[config.mk]
export PLATFORM = ihp-sg13g2
export DESIGN_NAME = ws2812_tx
export DESIGN_NICKNAME = d
export VERILOG_FILES = /design/src/rtl/ws2812_pkg.sv /design/src/rtl/ws2812_tx.sv
export SDC_FILE = /design/constraint.sdc
export NUM_CORES = 1
export LEC_CHECK = 0
export ABC_AREA = 1
export ABC_CLOCK_PERIOD_IN_PS = 2800
export CAP_MARGIN = 20
export CORE_MARGIN = 18
export CORE_UTILIZATION = 45
export CTS_CLUSTER_DIAMETER = 50
export DETAILED_ROUTE_END_ITERATION = 10
export DONT_BUFFER_PORTS = 1
export HOLD_SLACK_MARGIN = 0.08
export MAX_ROUTING_LAYER = Metal4
export PLACE_DENSITY_LB_ADDON = 0.12
export SYNTH_ARGS = -nofsm -noshare
export SYNTH_HDL_FRONTEND = slang
export SYNTH_SLANG_ARGS = --single-unit
[constraint.sdc]
create_clock -name clk -period 2.8 [get_ports clk]
set_clock_uncertainty 0.15 [all_clocks]
set_input_delay 0.14 -clock clk [delete_from_list [all_inputs] [get_ports clk]]
set_output_delay 0.14 -clock clk [all_outputs]
set_load 0.1 [all_outputs]
[src/rtl/ws2812_pkg.sv]
// Shared state encoding and default WS2812 timing constants (clk cycles).
package ws2812_pkg;

  localparam int unsigned T0H_DEF  = 8;
  localparam int unsigned T1H_DEF  = 16;
  localparam int unsigned TBIT_DEF = 25;
  localparam int unsigned TRST_DEF = 1000;
  localparam int unsigned CW_DEF   = 16;

  typedef enum logic [1:0] {
    StIdle  = 2'd0,
    StShift = 2'd1,
    StLatch = 2'd2
  } state_e;

endpackage

[src/rtl/ws2812_tx.sv]
// WS2812 single-wire NRZ transmitter: serialises 24-bit GRB words MSB first,
// chains words back-to-back, and closes each stream with a TRST low latch gap.
module ws2812_tx
  import ws2812_pkg::*;
#(
  parameter int unsigned T0H  = T0H_DEF,
  parameter int unsigned T1H  = T1H_DEF,
  parameter int unsigned TBIT = TBIT_DEF,
  parameter int unsigned TRST = TRST_DEF,
  parameter int unsigned CW   = CW_DEF
) (
  input  logic        clk,
  input  logic        rst_n,
  input  logic        clear_n,
  input  logic [23:0] in_data,
  input  logic        in_valid,
  output logic        in_ready,
  output logic        led_out,
  output logic        busy
);

  localparam logic [CW-1:0] BitLast = CW'(TBIT - 1);
  localparam logic [CW-1:0] RstLast = CW'(TRST - 1);
  localparam logic [CW-1:0] HiOne   = CW'(T1H);
  localparam logic [CW-1:0] HiZero  = CW'(T0H);

  state_e        state_q, state_d;
  logic [CW-1:0] cnt_q, cnt_d;
  logic [4:0]    bit_q, bit_d;
  logic [23:0]   shreg_q, shreg_d;

  logic bit_end, word_end, take;

  assign bit_end  = (state_q == StShift) && (cnt_q == BitLast);
  assign word_end = bit_end && (bit_q == 5'd0);
  assign in_ready = (state_q == StIdle) || word_end;
  assign take     = in_valid && in_ready;
  assign busy     = (state_q != StIdle);
  // Current bit always sits in shreg_q[23]; its high time picks the symbol.
  assign led_out  = (state_q == StShift) && (cnt_q < (shreg_q[23] ? HiOne : HiZero));

  always_comb begin
    state_d = state_q;
    cnt_d   = cnt_q;
    bit_d   = bit_q;
    shreg_d = shreg_q;
    if (!clear_n) begin
      state_d = StIdle;
      cnt_d   = '0;
      bit_d   = '0;
      shreg_d = '0;
    end else begin
      case (state_q)
        StIdle: begin
          if (take) begin
            state_d = StShift;
            cnt_d   = '0;
            bit_d   = 5'd23;
            shreg_d = in_data;
          end
        end
        StShift: begin
          if (bit_end) begin
            cnt_d = '0;
            if (bit_q == 5'd0) begin
              if (take) begin
                bit_d   = 5'd23;
                shreg_d = in_data;
              end else begin
                state_d = StLatch;
                shreg_d = '0;
              end
            end else begin
              bit_d   = bit_q - 5'd1;
              shreg_d = {shreg_q[22:0], 1'b0};
            end
          end else begin
            cnt_d = cnt_q + CW'(1);
          end
        end
        StLatch: begin
          if (cnt_q == RstLast) begin
            state_d = StIdle;
            cnt_d   = '0;
          end else begin
            cnt_d = cnt_q + CW'(1);
          end
        end
        default: begin
          state_d = StIdle;
          cnt_d   = '0;
          bit_d   = '0;
          shreg_d = '0;
        end
      endcase
    end
  end

  always_ff @(posedge clk or negedge rst_n) begin
    if (!rst_n) begin
      state_q <= StIdle;
      cnt_q   <= '0;
      bit_q   <= '0;
      shreg_q <= '0;
    end else begin
      state_q <= state_d;
      cnt_q   <= cnt_d;
      bit_q   <= bit_d;
      shreg_q <= shreg_d;
    end
  end

endmodule

* Word level (Yosys, flattened, before mapping)
Index checks and enable logic that the tools add are counted.
** Storage, ports and cells
- Flip-flop bits (word level) :: 47
- Bits in latches :: 0
- RAM bits :: 0
- Bits in read-only memories :: 0
- Input port bits :: 28
- Output and inout port bits :: 3
- Memories :: 0
** Cells by class
- Add/subtract/negate cells :: 2
- Multipliers :: 0
- Divide/modulo/power cells :: 0
- $lt $le $gt $ge :: 1
- Equal/unequal tests :: 10
- Shift-type cells :: 0
- Mux-type cells :: 24
- Bitwise logic cells :: 0
- Reductions and logical operators :: 11
** Operator list (count)
- 24-bit two-way mux :: 5
- 24-bit one-hot mux with 3 select lines :: 1
- 16-bit two-way mux :: 4
- 16-bit one-hot mux with 3 select lines :: 1
- 5-bit two-way mux :: 5
- 16-bit by 1-bit adder with 16-bit output (second input constant) :: 1
- 16-bit by 10-bit == test with 1-bit output (second input constant) :: 1
- 16-bit by 5-bit == test with 1-bit output (second input constant) :: 1
- 16-bit by 5-bit < comparator with 1-bit output :: 1
- 5-bit one-hot mux with 3 select lines :: 1
- 2-bit two-way mux :: 6
- 3-bit inequality test (second input constant) :: 4
- 2-bit one-hot mux with 3 select lines :: 1
- 5-bit logical NOT :: 1
- 5-bit AND reduction :: 1
- 5-bit by 1-bit subtractor with 5-bit output (second input constant) :: 1
- 1-bit logical AND :: 4
- 3-bit by 2-bit inequality test with 1-bit output (second input constant) :: 1
- 3-bit AND reduction :: 1
- 2-bit by 1-bit == test with 1-bit output (second input constant) :: 1
- 2-bit == test (second input constant) :: 1
- 2-bit logical NOT :: 1
- 2-bit inequality test (second input constant) :: 1
- 2-bit AND reduction :: 1
- other kinds (2) :: 2

* Depth between registers and ports, before layout
Gate-level depths: netlist of run 1.
- Word-level depth :: 10
- Mapped depth :: 13
- Mapped depth without buffers :: 12

* Worst setup path after synthesis of run 1
No wires, ideal clock.
- Path kind :: register to register
- Start point :: register state_q[0]
- End point :: register shreg_q[0]
- Setup time :: 122 ps
- Arrival time :: 1513 ps
- Data required time :: 2528 ps
- Slack :: 1016 ps
- Stages on the path, launching flop included :: 9
- Path buffers :: 2
- Period minus slack after synthesis :: 1784 ps
- Path through :: dfrbpq_1 > nor2_1 > inv_1 > nand2_2 > nand3_1 > buf_1 > buf_4 > and2_1 > o21ai_1
** On the way
- Word-level cells in the longest chain between the ends :: 10
** RTL lines
- start, declared :: line ws2812_tx.sv:27 : state_e state_q, state_d;
- start signal, assigned :: line ws2812_tx.sv:101 : state_q <= StIdle;
- start signal, assigned :: line ws2812_tx.sv:106 : state_q <= state_d;
- 2-bit by 1-bit == test with 1-bit output :: line ws2812_tx.sv:34 : assign bit_end = (state_q == StShift) && (cnt_q == BitLast);
- 1-bit logical AND :: line ws2812_tx.sv:34
- 1-bit logical AND :: line ws2812_tx.sv:35 : assign word_end = bit_end && (bit_q == 5'd0);
- 1-bit logical OR * :: line ws2812_tx.sv:36 : assign in_ready = (state_q == StIdle) || word_end;
- named net in_ready :: line ws2812_tx.sv:17 : output logic in_ready,
- 1-bit logical AND * :: line ws2812_tx.sv:37 : assign take = in_valid && in_ready;
- 24-bit two-way mux :: line ws2812_tx.sv:66 : if (take) begin
- 24-bit two-way mux :: line ws2812_tx.sv:65 : if (bit_q == 5'd0) begin
- 24-bit two-way mux :: line ws2812_tx.sv:63 : if (bit_end) begin
- 24-bit one-hot mux with 3 select lines :: line ws2812_tx.sv:53 : case (state_q)
- 24-bit two-way mux :: line ws2812_tx.sv:47 : if (!clear_n) begin
- end signal, assigned :: line ws2812_tx.sv:109 : shreg_q <= shreg_d;
- end, declared :: line ws2812_tx.sv:30 : logic [23:0] shreg_q, shreg_d;
Mark *: on every way through the listed nets, which the timed path passes. The rest lies on a longest branch. The select of a mux whose other input is x is not followed.
A chain may end at the register's enable or synchronous reset.

* Worst setup path after layout of run 1
- Start point :: register cnt_q[4]
- End point :: register shreg_q[0]
** On the way
- Word-level cells in the longest chain between the ends :: 10
** RTL lines
- start, declared :: line ws2812_tx.sv:28 : logic [CW-1:0] cnt_q, cnt_d;
- start signal, assigned :: line ws2812_tx.sv:107 : cnt_q <= cnt_d;
- 16-bit by 5-bit == test with 1-bit output * :: line ws2812_tx.sv:34
- 1-bit logical AND * :: line ws2812_tx.sv:34
- 1-bit logical AND :: line ws2812_tx.sv:35
- 1-bit logical OR :: line ws2812_tx.sv:36
- 1-bit logical AND :: line ws2812_tx.sv:37
- 24-bit two-way mux :: line ws2812_tx.sv:66
- 24-bit two-way mux :: line ws2812_tx.sv:65
- 24-bit two-way mux :: line ws2812_tx.sv:63
- 24-bit one-hot mux with 3 select lines :: line ws2812_tx.sv:53
- 24-bit two-way mux :: line ws2812_tx.sv:47
Mark *: on every way between the ends. The rest lies on a longest branch, timed or not. The select of a mux whose other input is x is not followed.

==> results.py, run 1 <==
metrics = {
    "logic_synthesis": {
        "synthesis.yosys.warnings": 1,
        "cell_area_after_synthesis_um2": 5390,
        "netlist_instances": 398,
        "post_synth_num_cell_types": 28,
        "yosys_most_used_dff": "sg13g2_dfrbpq_1",
        "ys_seq_elements": 47,
        "ys_seq_area_frac": 0.427,
        "synthesis.area_per_instance_um2": 13.5,
        "synth.net_count": 426,
    },
    "grt": {
        "grt_antenna_before_repair": 0,
        "grt_pass1_vias": 2727,
        "globalRoute.totalOverflow": 0,
        "grt_util_all_layers": 0.0907,
        "grt_pass1_wl_um": 15900,
        "grt_max_degree": 48,
    },
    "power_and_ir_drop": {
        "peakVddDrop_mv": 4.18,
        "static-leakage-power_nw": 375,
        "cellPowerDensity_nw_per_um2": 425,
    },
    "placed_design": {
        "finalWeightedCongestion": 0.596,
        "dp.final_hpwl_um": 6940,
        "count_of_port_buffers_added_during_placement": 0,
    },
    "die": {
        "boundaryPins": 31,
        "n_tap_cell": 0,
        "die_h_um": 145,
        "row_count": 28,
        "start_util": 0.467,
        "die_area_um2": 21100,
        "die-width_um": 145,
        "core_um2": 11500,
    },
    "clock_tree": {
        "clock_tree.buffer_depth": 2,
        "postCtsResizedCells": 0,
        "clk_pin_slew_ps": 50,
        "cts_made_buffers": 9,
        "clk-insertion-delay-late_ps": 230,
        "clk_root_buffer_cell": "sg13g2_buf_4",
        "cts_h_tree_depth": 3,
        "cts_tree": "done",
        "cts.sinks": 47,
    },
    "critical_path": {
        "worst_path_most_repeated_cell": "sg13g2_nand2_2",
        "timing.critical_path.cells": "nand2_2 -> nor2_2 -> nand2_2 -> o21ai_1 -> nand2_2 -> nor2_2 -> nand3_1 -> dlygate4sd3_1 -> o21ai_1 -> dlygate4sd3_1",
        "worstPathBufferInverterCount": 2,
        "cp_top_family": "buffers and inverters",
        "crit_type": "reg -> reg",
        "crit_path_start": "cnt_q[4]",
        "reg2reg_depth": 10,
        "largest_stage_delay_on_the_critical_path_ps": 410,
        "timing.critical_path.required_ps": 2770,
        "rr_startpoint": "cnt_q[4]",
        "worst-path-stages": 10,
        "critPathMaxFanout": 6,
        "timing.critical_path.arrival_ps": 2100,
        "r2r_setup_slack_ps": 660,
        "slowest_stage": "sg13g2_dlygate4sd3_1",
        "cp-end-kind": "flop",
        "crit_path_start_kind": "flop",
    },
    "drt": {
        "detailroute.via_count": 2618,
        "viasPerCell": 5.77,
        "routedWlPerCell_um": 21.7,
        "drt.antenna.violating_nets": 0,
        "detailedRoute.firstIterationViolations": 174,
        "drt-pass1-iter-count": 4,
        "drc": 0,
        "finalWirelength_um": 9860,
    },
    "timing": {
        "slew_headroom": 0.803,
        "maxClockFrequency_mhz": 468,
        "fanout_violations": 0,
        "fin_worst_hold_slack_ps": 109,
        "period_minus_slack_ps": 2140,
        "grt_setup_unrepaired": "no",
        "worst_pin_slew_ps": 493,
        "setup_total_negative_slack_ps": 0,
        "min_period_over_period": 0.763,
        "final_setup_vio_count": 0,
        "report.final.hold_viol_count": 0,
        "slew_violations": 0,
    },
    "layout": {
        "filler_cell_count": 672,
        "final_nets": 483,
        "layout_commonest_cell": "sg13g2_nor2b_1",
        "antenna_diode_count": 0,
        "layout-area-overhead-vs-synth_pct": 11.8,
        "mostFrequentLayoutCells": "62 x sg13g2_nor2b_1, 55 x sg13g2_inv_1, 47 x sg13g2_dfrbpq_1, 43 x sg13g2_nor3_1, 32 x sg13g2_buf_1",
        "post_route_cells_drive_above_1_share": 0.0947,
    },
    "worst_hold_path": {
        "instance_count_along_the_most_critical_hold_path": 4,
        "hold_path.startpoint": "clear_n",
        "hold_wc_path_type": "in -> reg",
    },
    "flow_run": {
        "drv.max_cap_violation_count": 0,
    },
    "status": {
        "run_status": "finished clean",
    },
}
cell usage after synthesis, types with 9 or more instances:
master           instances  area (um2)
sg13g2_nand2_1          26         189
sg13g2_nor3_1           43         390
sg13g2_inv_1            54         294
sg13g2_a21oi_1          10        90.7
sg13g2_nand3_1          13         118
sg13g2_nor2b_1          62         562
sg13g2_a22oi_1          24         260
sg13g2_nand2b_1         23         209
sg13g2_nor2_2            9        98.0
sg13g2_nor2_1           31         225
sg13g2_nor2b_2          10         127
sg13g2_dfrbpq_1         47        2300
logic make-up (layout without fill, tap and decap cells):
logic type	after synthesis	in the layout	share of synthesized area
compound gates	41	41	0.0780
xor+xnor	2	2	0.00539
buf+inv	73	129	0.0967
flops	47	47	0.427
simple gates	235	235	0.392
routing by layer:
metal / part of all wire / GRT usage / wire, um
Metal2: 0.51 / 0.160 / 4980
Metal3: 0.47 / 0.105 / 4680
Metal4: 0.020 / 0.00196 / 202
Metal5: 0 / - / 0
flip-flops by register name (all words and copies together), names as in the netlist:
signal	cells
cnt_q	16
bit_q	5
state_q	2
shreg_q	24
per-stage QoR:
step                setup slack [ps]  power [mW]  instances  instance area, um2  utilization
floorplan                       1020        2.11        398                5390            -
global placement                 952        2.24        408                5370        0.466
detailed placement               930        2.24        408                5370        0.466
CTS                              682        2.57        446                5960        0.517
global route                     494        2.71        454                6020        0.522
finish                           663        2.56        454                6020        0.522
path summary, 6_finish.rpt:
check	endpoint
worst max-delay path	shreg_q[0]
worst min-delay path	bit_q[4]
worst max register to register	shreg_q[0]
worst min register to register	cnt_q[9]
max in group asynchronous	shreg_q[21]
min in group asynchronous	cnt_q[5]
where the power goes:
part	total [mW]	internal, mW	switching [mW]
sequential	1.28	1.21	0.0759
combinational	1.00	0.453	0.550
clock	0.270	0.119	0.150
total	2.56	1.78	0.776
worst min-delay path, stage by stage:
cell and delay, ps:
sg13g2_inv_1 60, sg13g2_o21ai_1 100, sg13g2_o21ai_1 110, sg13g2_nand2_1 50
layout make-up:
class                      count  area [um2]  share of cell area
timing repair buffer          60         689               0.114
multi-input combinational    278        2560               0.426
clock buffer                   9         131              0.0217
inverter                      59         330              0.0548
sequential                    47        2300               0.382
clock inverter                 1        5.44            0.000904
timing repair:
action | in CTS | in global routing
endpoints found under the hold margin | 79 | 0
hold buffers | 28 | 0
setup buffers | 0 | 0
No activity file was read; power rests on OpenSTA's default activity.
==> run 2: changes to the inputs <==
ABC_CLOCK_PERIOD_IN_PS = 2190   (was 2800)
clock period = 2.19 ns   (was 2.8 ns; I/O delays follow)
==> run 2 against run 1 <==
  * Sequential share of layout area is 0.24 points lower
  * Non-clock buffer count grew 5
  * Clock-buffer cell count unchanged
  * Total power is 29% higher
  * Maximum frequency is 5.1% higher
  * Sequential power is 29% higher
  * Critical endpoint unchanged
  * Largest cell class unchanged
  * Largest power group unchanged
==> results.py, run 2 (synthesized netlist as in run 1, its figures left out) <==
metrics = {
    "critical_path": {
        "cp_top_family": "buffers and inverters",
        "crit_path_start": "cnt_q[14]",
        "largest_stage_delay_on_the_critical_path_ps": 390,
        "worst_path_most_repeated_cell": "sg13g2_nand2_2",
        "critPathMaxFanout": 5,
        "worstPathBufferInverterCount": 3,
        "slowest_stage": "sg13g2_dlygate4sd3_1",
        "rr_startpoint": "cnt_q[14]",
        "cp-end-kind": "flop",
        "timing.critical_path.arrival_ps": 2010,
        "crit_path_start_kind": "flop",
        "timing.critical_path.required_ps": 2170,
        "timing.critical_path.cells": "nor2_2 -> nand2_2 -> inv_1 -> nand2_2 -> o21ai_1 -> nand2_2 -> nor2_2 -> nand3_1 -> dlygate4sd3_1 -> o21ai_1 -> dlygate4sd3_1",
        "crit_type": "reg -> reg",
    },
    "layout": {
        "antenna_diode_count": 0,
        "filler_cell_count": 698,
        "layout-area-overhead-vs-synth_pct": 12.5,
        "final_cells": 459,
        "largest-register": "shreg_q",
        "layout_commonest_cell": "sg13g2_nor2b_1",
        "mostFrequentLayoutCells": "62 x sg13g2_nor2b_1, 55 x sg13g2_inv_1, 47 x sg13g2_dfrbpq_1, 43 x sg13g2_nor3_1, 36 x sg13g2_buf_1",
        "post_route_cells_drive_above_1_share": 0.0959,
        "largest_reg_flops": 24,
        "final_nets": 488,
        "biggestRegsByFlops": "shreg_q: 24 flops, cnt_q: 16 flops, bit_q: 5 flops",
    },
    "die": {
        "start_util": 0.467,
        "boundaryPins": 31,
        "die_h_um": 145,
        "die_area_um2": 21100,
        "die-width_um": 145,
        "n_tap_cell": 0,
        "core_um2": 11500,
        "row_count": 28,
    },
    "timing": {
        "min_period_over_period": 0.928,
        "worst_pin_slew_ps": 441,
        "fanout_violations": 0,
        "setup_total_negative_slack_ps": 0,
        "slew_violations": 0,
        "maxClockFrequency_mhz": 492,
        "period_minus_slack_ps": 2030,
        "grt_setup_unrepaired": "no",
        "final_setup_vio_count": 0,
        "slew_headroom": 0.824,
        "fin_worst_hold_slack_ps": 157,
        "report.final.hold_viol_count": 0,
    },
    "drt": {
        "drt.antenna.violating_nets": 0,
        "detailroute.via_count": 2688,
        "finalWirelength_um": 10400,
        "viasPerCell": 5.86,
        "drt-pass1-iter-count": 4,
        "dr.max_layer_used": "Metal4",
        "metal3_wirelength_um": 4730,
        "drc": 0,
        "wl_metal4_um": 196,
        "detailedRoute.firstIterationViolations": 176,
        "routedWlPerCell_um": 22.7,
        "route.layer.metal2.wl_um": 5490,
    },
    "power_and_ir_drop": {
        "peakVddDrop_mv": 4.79,
        "cellPowerDensity_nw_per_um2": 546,
        "static-leakage-power_nw": 367,
    },
    "placed_design": {
        "finalWeightedCongestion": 0.589,
        "place.detailed.instances": 408,
        "dp.final_hpwl_um": 7100,
        "count_of_port_buffers_added_during_placement": 0,
    },
    "status": {
        "run_status": "finished clean",
    },
    "clock_tree": {
        "postCtsResizedCells": 0,
        "clk-insertion-delay-late_ps": 240,
        "clk_root_buffer_cell": "sg13g2_buf_4",
        "clk_pin_slew_ps": 50,
        "cts_h_tree_depth": 3,
        "clock_tree.buffer_depth": 2,
        "cts_made_buffers": 9,
        "cts_tree": "done",
        "cts.sinks": 47,
    },
    "grt": {
        "globalRoute.totalOverflow": 0,
        "grt_pass1_wl_um": 16500,
        "grt_util_all_layers": 0.0947,
        "grt_max_degree": 48,
        "grt_antenna_before_repair": 0,
        "grt_pass1_vias": 2773,
    },
    "worst_hold_path": {
        "hold_path.startpoint": "cnt_q[2]",
        "hold_wc_path_type": "reg -> reg",
    },
    "flow_run": {
        "drv.max_cap_violation_count": 0,
    },
}
## run 2: timing repair
action / in CTS / in global routing
endpoints found under the setup margin: 0 / 1
setup buffers: 0 / 4
hold buffers: 28 / 0
hold endpoints to repair: 83 / 0
## run 2: cell type report
type                            instances  area [um2]  area share
Clock buffer                            9         131      0.0216
Timing Repair Buffer                   65         728       0.120
Inverter                               59         330      0.0545
Multi-Input combinational cell        278        2560       0.423
Sequential cell                        47        2300       0.380
Clock inverter                          1        5.44    0.000898
## run 2: metrics by stage
stage	power (mW)	setup slack [ps]	utilization	cell area, um2
5_1_grt	3.51	10.9	0.525	6060
3_3_place_gp	2.86	483	0.466	5370
2_1_floorplan	2.70	406	-	5390
6_report	3.31	158	0.525	6060
3_5_place_dp	2.88	412	0.466	5370
4_1_cts	3.29	82.3	0.517	5970
## run 2: where the power goes
group	internal, mW	switching (mW)	total, mW
Combinational	0.589	0.714	1.30
Sequential	1.54	0.105	1.65
Clock	0.153	0.204	0.357
## run 2: path summary, 6_finish.rpt
path | endpoint | slack [ps] | depth (start not counted)
max in group asynchronous | shreg_q[15] | 1170 | 3
worst max register to register | shreg_q[0] | 160 | 11
worst min register to register | cnt_q[2] | 160 | 2
worst min-delay path | cnt_q[2] | 160 | 2
worst max-delay path | shreg_q[0] | 160 | 11
min in group asynchronous | shreg_q[8] | 380 | 2
## run 2: routing by layer
metal	GRT usage	up-vias
Metal1	-	1429
Metal4	0	0
Metal5	-	-
Metal2	0.171	1210
Metal3	0.108	49
## run 2: worst register-to-register path, delay by kind of cell, from the launching register on
family                 cells  stage delay, ps
AOI/OAI and AO/OA          2             260
buffers and inverters      3             810
DFF                        1             220
and+or+nand+nor            6             490
==> run 3: changes to the inputs <==
CORE_UTILIZATION = 40   (was 45)
==> run 3 against run 2 <==
  * The flow now finishes with violations (setup timing)
  * Flip-flop and latch count unchanged
  * Largest cell class unchanged
  * Clock-buffer cell count unchanged
  * Critical endpoint is now bit_q[2]
  * Critical path depth up 10
  * Critical path type is now in -> reg
  * Wire length down 3.9%
  * Non-clock buffer count up 14
==> results.py, run 3 (synthesized netlist as in run 1, its figures left out) <==
metrics = {
    "placed_design": {
        "count_of_port_buffers_added_during_placement": 0,
        "dp.final_hpwl_um": 6960,
        "detailedPlace.worstSlack_ps": 394,
        "finalWeightedCongestion": 0.570,
        "place.detailed.instances": 409,
    },
    "power_and_ir_drop": {
        "peakVddDrop_mv": 6.15,
        "totalPowerFinal_mw": 3.30,
        "cellPowerDensity_nw_per_um2": 536,
        "static-leakage-power_nw": 463,
    },
    "critical_path": {
        "crit_path_start_kind": "primary input",
        "timing.critical_path.arrival_ps": 2150,
        "critical_path_endpoint": "bit_q[2]",
        "crit_path_start": "clear_n",
        "cp-end-kind": "flop",
        "worstReg2RegEnd": "bit_q[2]",
        "timing.critical_path.required_ps": 2150,
        "rr_startpoint": "state_q[0]",
        "largest_stage_delay_on_the_critical_path_ps": 380,
        "r2r_setup_slack_ps": 50,
        "timing.critical_path.cells": "dlygate4sd3_1 -> inv_1 -> nor3_2 -> o21ai_1 -> buf_1 -> buf_1 -> buf_1 -> buf_1 -> buf_1 -> buf_1 -> buf_1 -> buf_1 -> buf_1 -> buf_1 -> buf_1 -> buf_1 -> buf_1 -> o21ai_1 -> nand2_1 -> nor2b_1 -> nor2_1",
        "crit_type": "in -> reg",
        "reg2reg_depth": 20,
        "worstPathBufferInverterCount": 15,
        "cp_top_family": "buffers and inverters",
        "worst_path_most_repeated_cell": "sg13g2_buf_1",
        "slowest_stage": "sg13g2_dlygate4sd3_1",
        "worst-path-stages": 21,
        "critPathMaxFanout": 7,
    },
    "drt": {
        "metal3_wirelength_um": 4440,
        "detailroute.via_count": 2714,
        "finalWirelength_um": 10000,
        "viasPerCell": 5.74,
        "route.layer.metal2.wl_um": 5140,
        "drt.antenna.violating_nets": 0,
        "routedWlPerCell_um": 21.2,
        "drt-pass1-iter-count": 4,
        "drc": 0,
        "detailedRoute.firstIterationViolations": 126,
        "wl_metal4_um": 433,
    },
    "timing": {
        "fanout_violations": 0,
        "final_setup_vio_count": 1,
        "slew_violations": 0,
        "grt_setup_unrepaired": "yes",
        "period_minus_slack_ps": 2200,
        "maxClockFrequency_mhz": 455,
        "min_period_over_period": 1.00,
        "report.final.hold_viol_count": 0,
        "layout_setup_ws_ps": -5.52,
        "worst_pin_slew_ps": 468,
        "slew_headroom": 0.813,
        "fin_worst_hold_slack_ps": 153,
    },
    "clock_tree": {
        "cts.sinks": 47,
        "cts_tree": "done",
        "clk_pin_slew_ps": 50,
        "clk_root_buffer_cell": "sg13g2_buf_4",
        "clk-insertion-delay-late_ps": 220,
        "postCtsResizedCells": 0,
        "clock_tree.buffer_depth": 2,
        "cts_h_tree_depth": 3,
        "cts_made_buffers": 9,
    },
    "status": {
        "run_status": "finished, violations left",
        "failed_checks": "setup timing",
    },
    "layout": {
        "post_route_cells_drive_above_1_share": 0.0930,
        "final_nets": 502,
        "largest-register": "shreg_q",
        "biggestRegsByFlops": "shreg_q: 24 flops, cnt_q: 16 flops, bit_q: 5 flops",
        "layout-area-overhead-vs-synth_pct": 14.4,
        "mostFrequentLayoutCells": "62 x sg13g2_nor2b_1, 55 x sg13g2_inv_1, 50 x sg13g2_buf_1, 47 x sg13g2_dfrbpq_1, 43 x sg13g2_nor3_1",
        "layout_commonest_cell": "sg13g2_nor2b_1",
        "final_cells": 473,
        "antenna_diode_count": 0,
        "largest_reg_flops": 24,
        "filler_cell_count": 799,
    },
    "grt": {
        "grt_pass1_wl_um": 15700,
        "grt_max_degree": 48,
        "grt_antenna_before_repair": 0,
        "globalRoute.totalOverflow": 0,
        "grt_pass1_vias": 2691,
        "grt_util_all_layers": 0.0795,
    },
    "die": {
        "n_tap_cell": 0,
        "die-width_um": 152,
        "die_h_um": 152,
        "core_um2": 13100,
        "row_count": 30,
        "boundaryPins": 31,
        "die_area_um2": 23100,
        "start_util": 0.411,
    },
    "flow_run": {
        "drv.max_cap_violation_count": 0,
    },
    "worst_hold_path": {
        "hold_path.startpoint": "cnt_q[2]",
        "hold_wc_path_type": "reg -> reg",
        "instance_count_along_the_most_critical_hold_path": 2,
    },
}
## run 3: cell count changes in the layout (fill, tap and decap cells not counted), sizes merged
cell  delta
buf     +14
## run 3: timing repair
action	4_1_cts	5_1_grt
hold buffers	28	0
setup endpoints to repair	0	1
setup buffers	0	17
hold endpoints to repair	80	0
## run 3: worst min path at each step
stage	to	slack, ps
after global routing	cnt_q[2]	170
after detailed placement	cnt_q[7]	100
after floorplan	bit_q[0]	60
final	cnt_q[2]	150
after CTS	cnt_q[9]	160
after global placement	cnt_q[7]	90
## run 3: cell type report
cell class	count	area, um2	area share
multi-input cells	278	2560	0.416
flip-flops and latches	47	2300	0.374
repair buffers	79	829	0.135
inverters	59	330	0.0536
clock buffers	9	131	0.0212
clock inverters	1	5.44	0.000883
## run 3: power breakdown
group / switching (mW) / internal (mW)
clock: 0.184 / 0.153
sequential: 0.0926 / 1.54
combinational: 0.716 / 0.613
## run 3: worst register-to-register path, stage delays in order (launching register included)
cell	delay, ps
sg13g2_dfrbpq_1	220
sg13g2_inv_1	60
sg13g2_nor3_2	240
sg13g2_o21ai_1	160
sg13g2_buf_1	100
sg13g2_buf_1	70
sg13g2_buf_1	70
sg13g2_buf_1	70
sg13g2_buf_1	80
sg13g2_buf_1	70
sg13g2_buf_1	60
sg13g2_buf_1	70
sg13g2_buf_1	60
sg13g2_buf_1	70
sg13g2_buf_1	70
sg13g2_buf_1	60
sg13g2_buf_1	70
sg13g2_o21ai_1	60
sg13g2_nand2_1	80
sg13g2_nor2b_1	80
sg13g2_nor2_1	40
## run 3: routing by layer
metal	global-route usage	part of all wire
Metal2	0.138	0.51
Metal3	0.0951	0.44
Metal4	0	0.043
Metal5	-	0
## run 3: through the flow
step                area (um2)  utilization  TNS (ps)
finish                    6160        0.470     -5.52
global route              6160        0.470      -139
CTS                       5970        0.455         0
detailed placement        5380        0.410         0
global placement          5380        0.410         0
floorplan                 5390            -         0
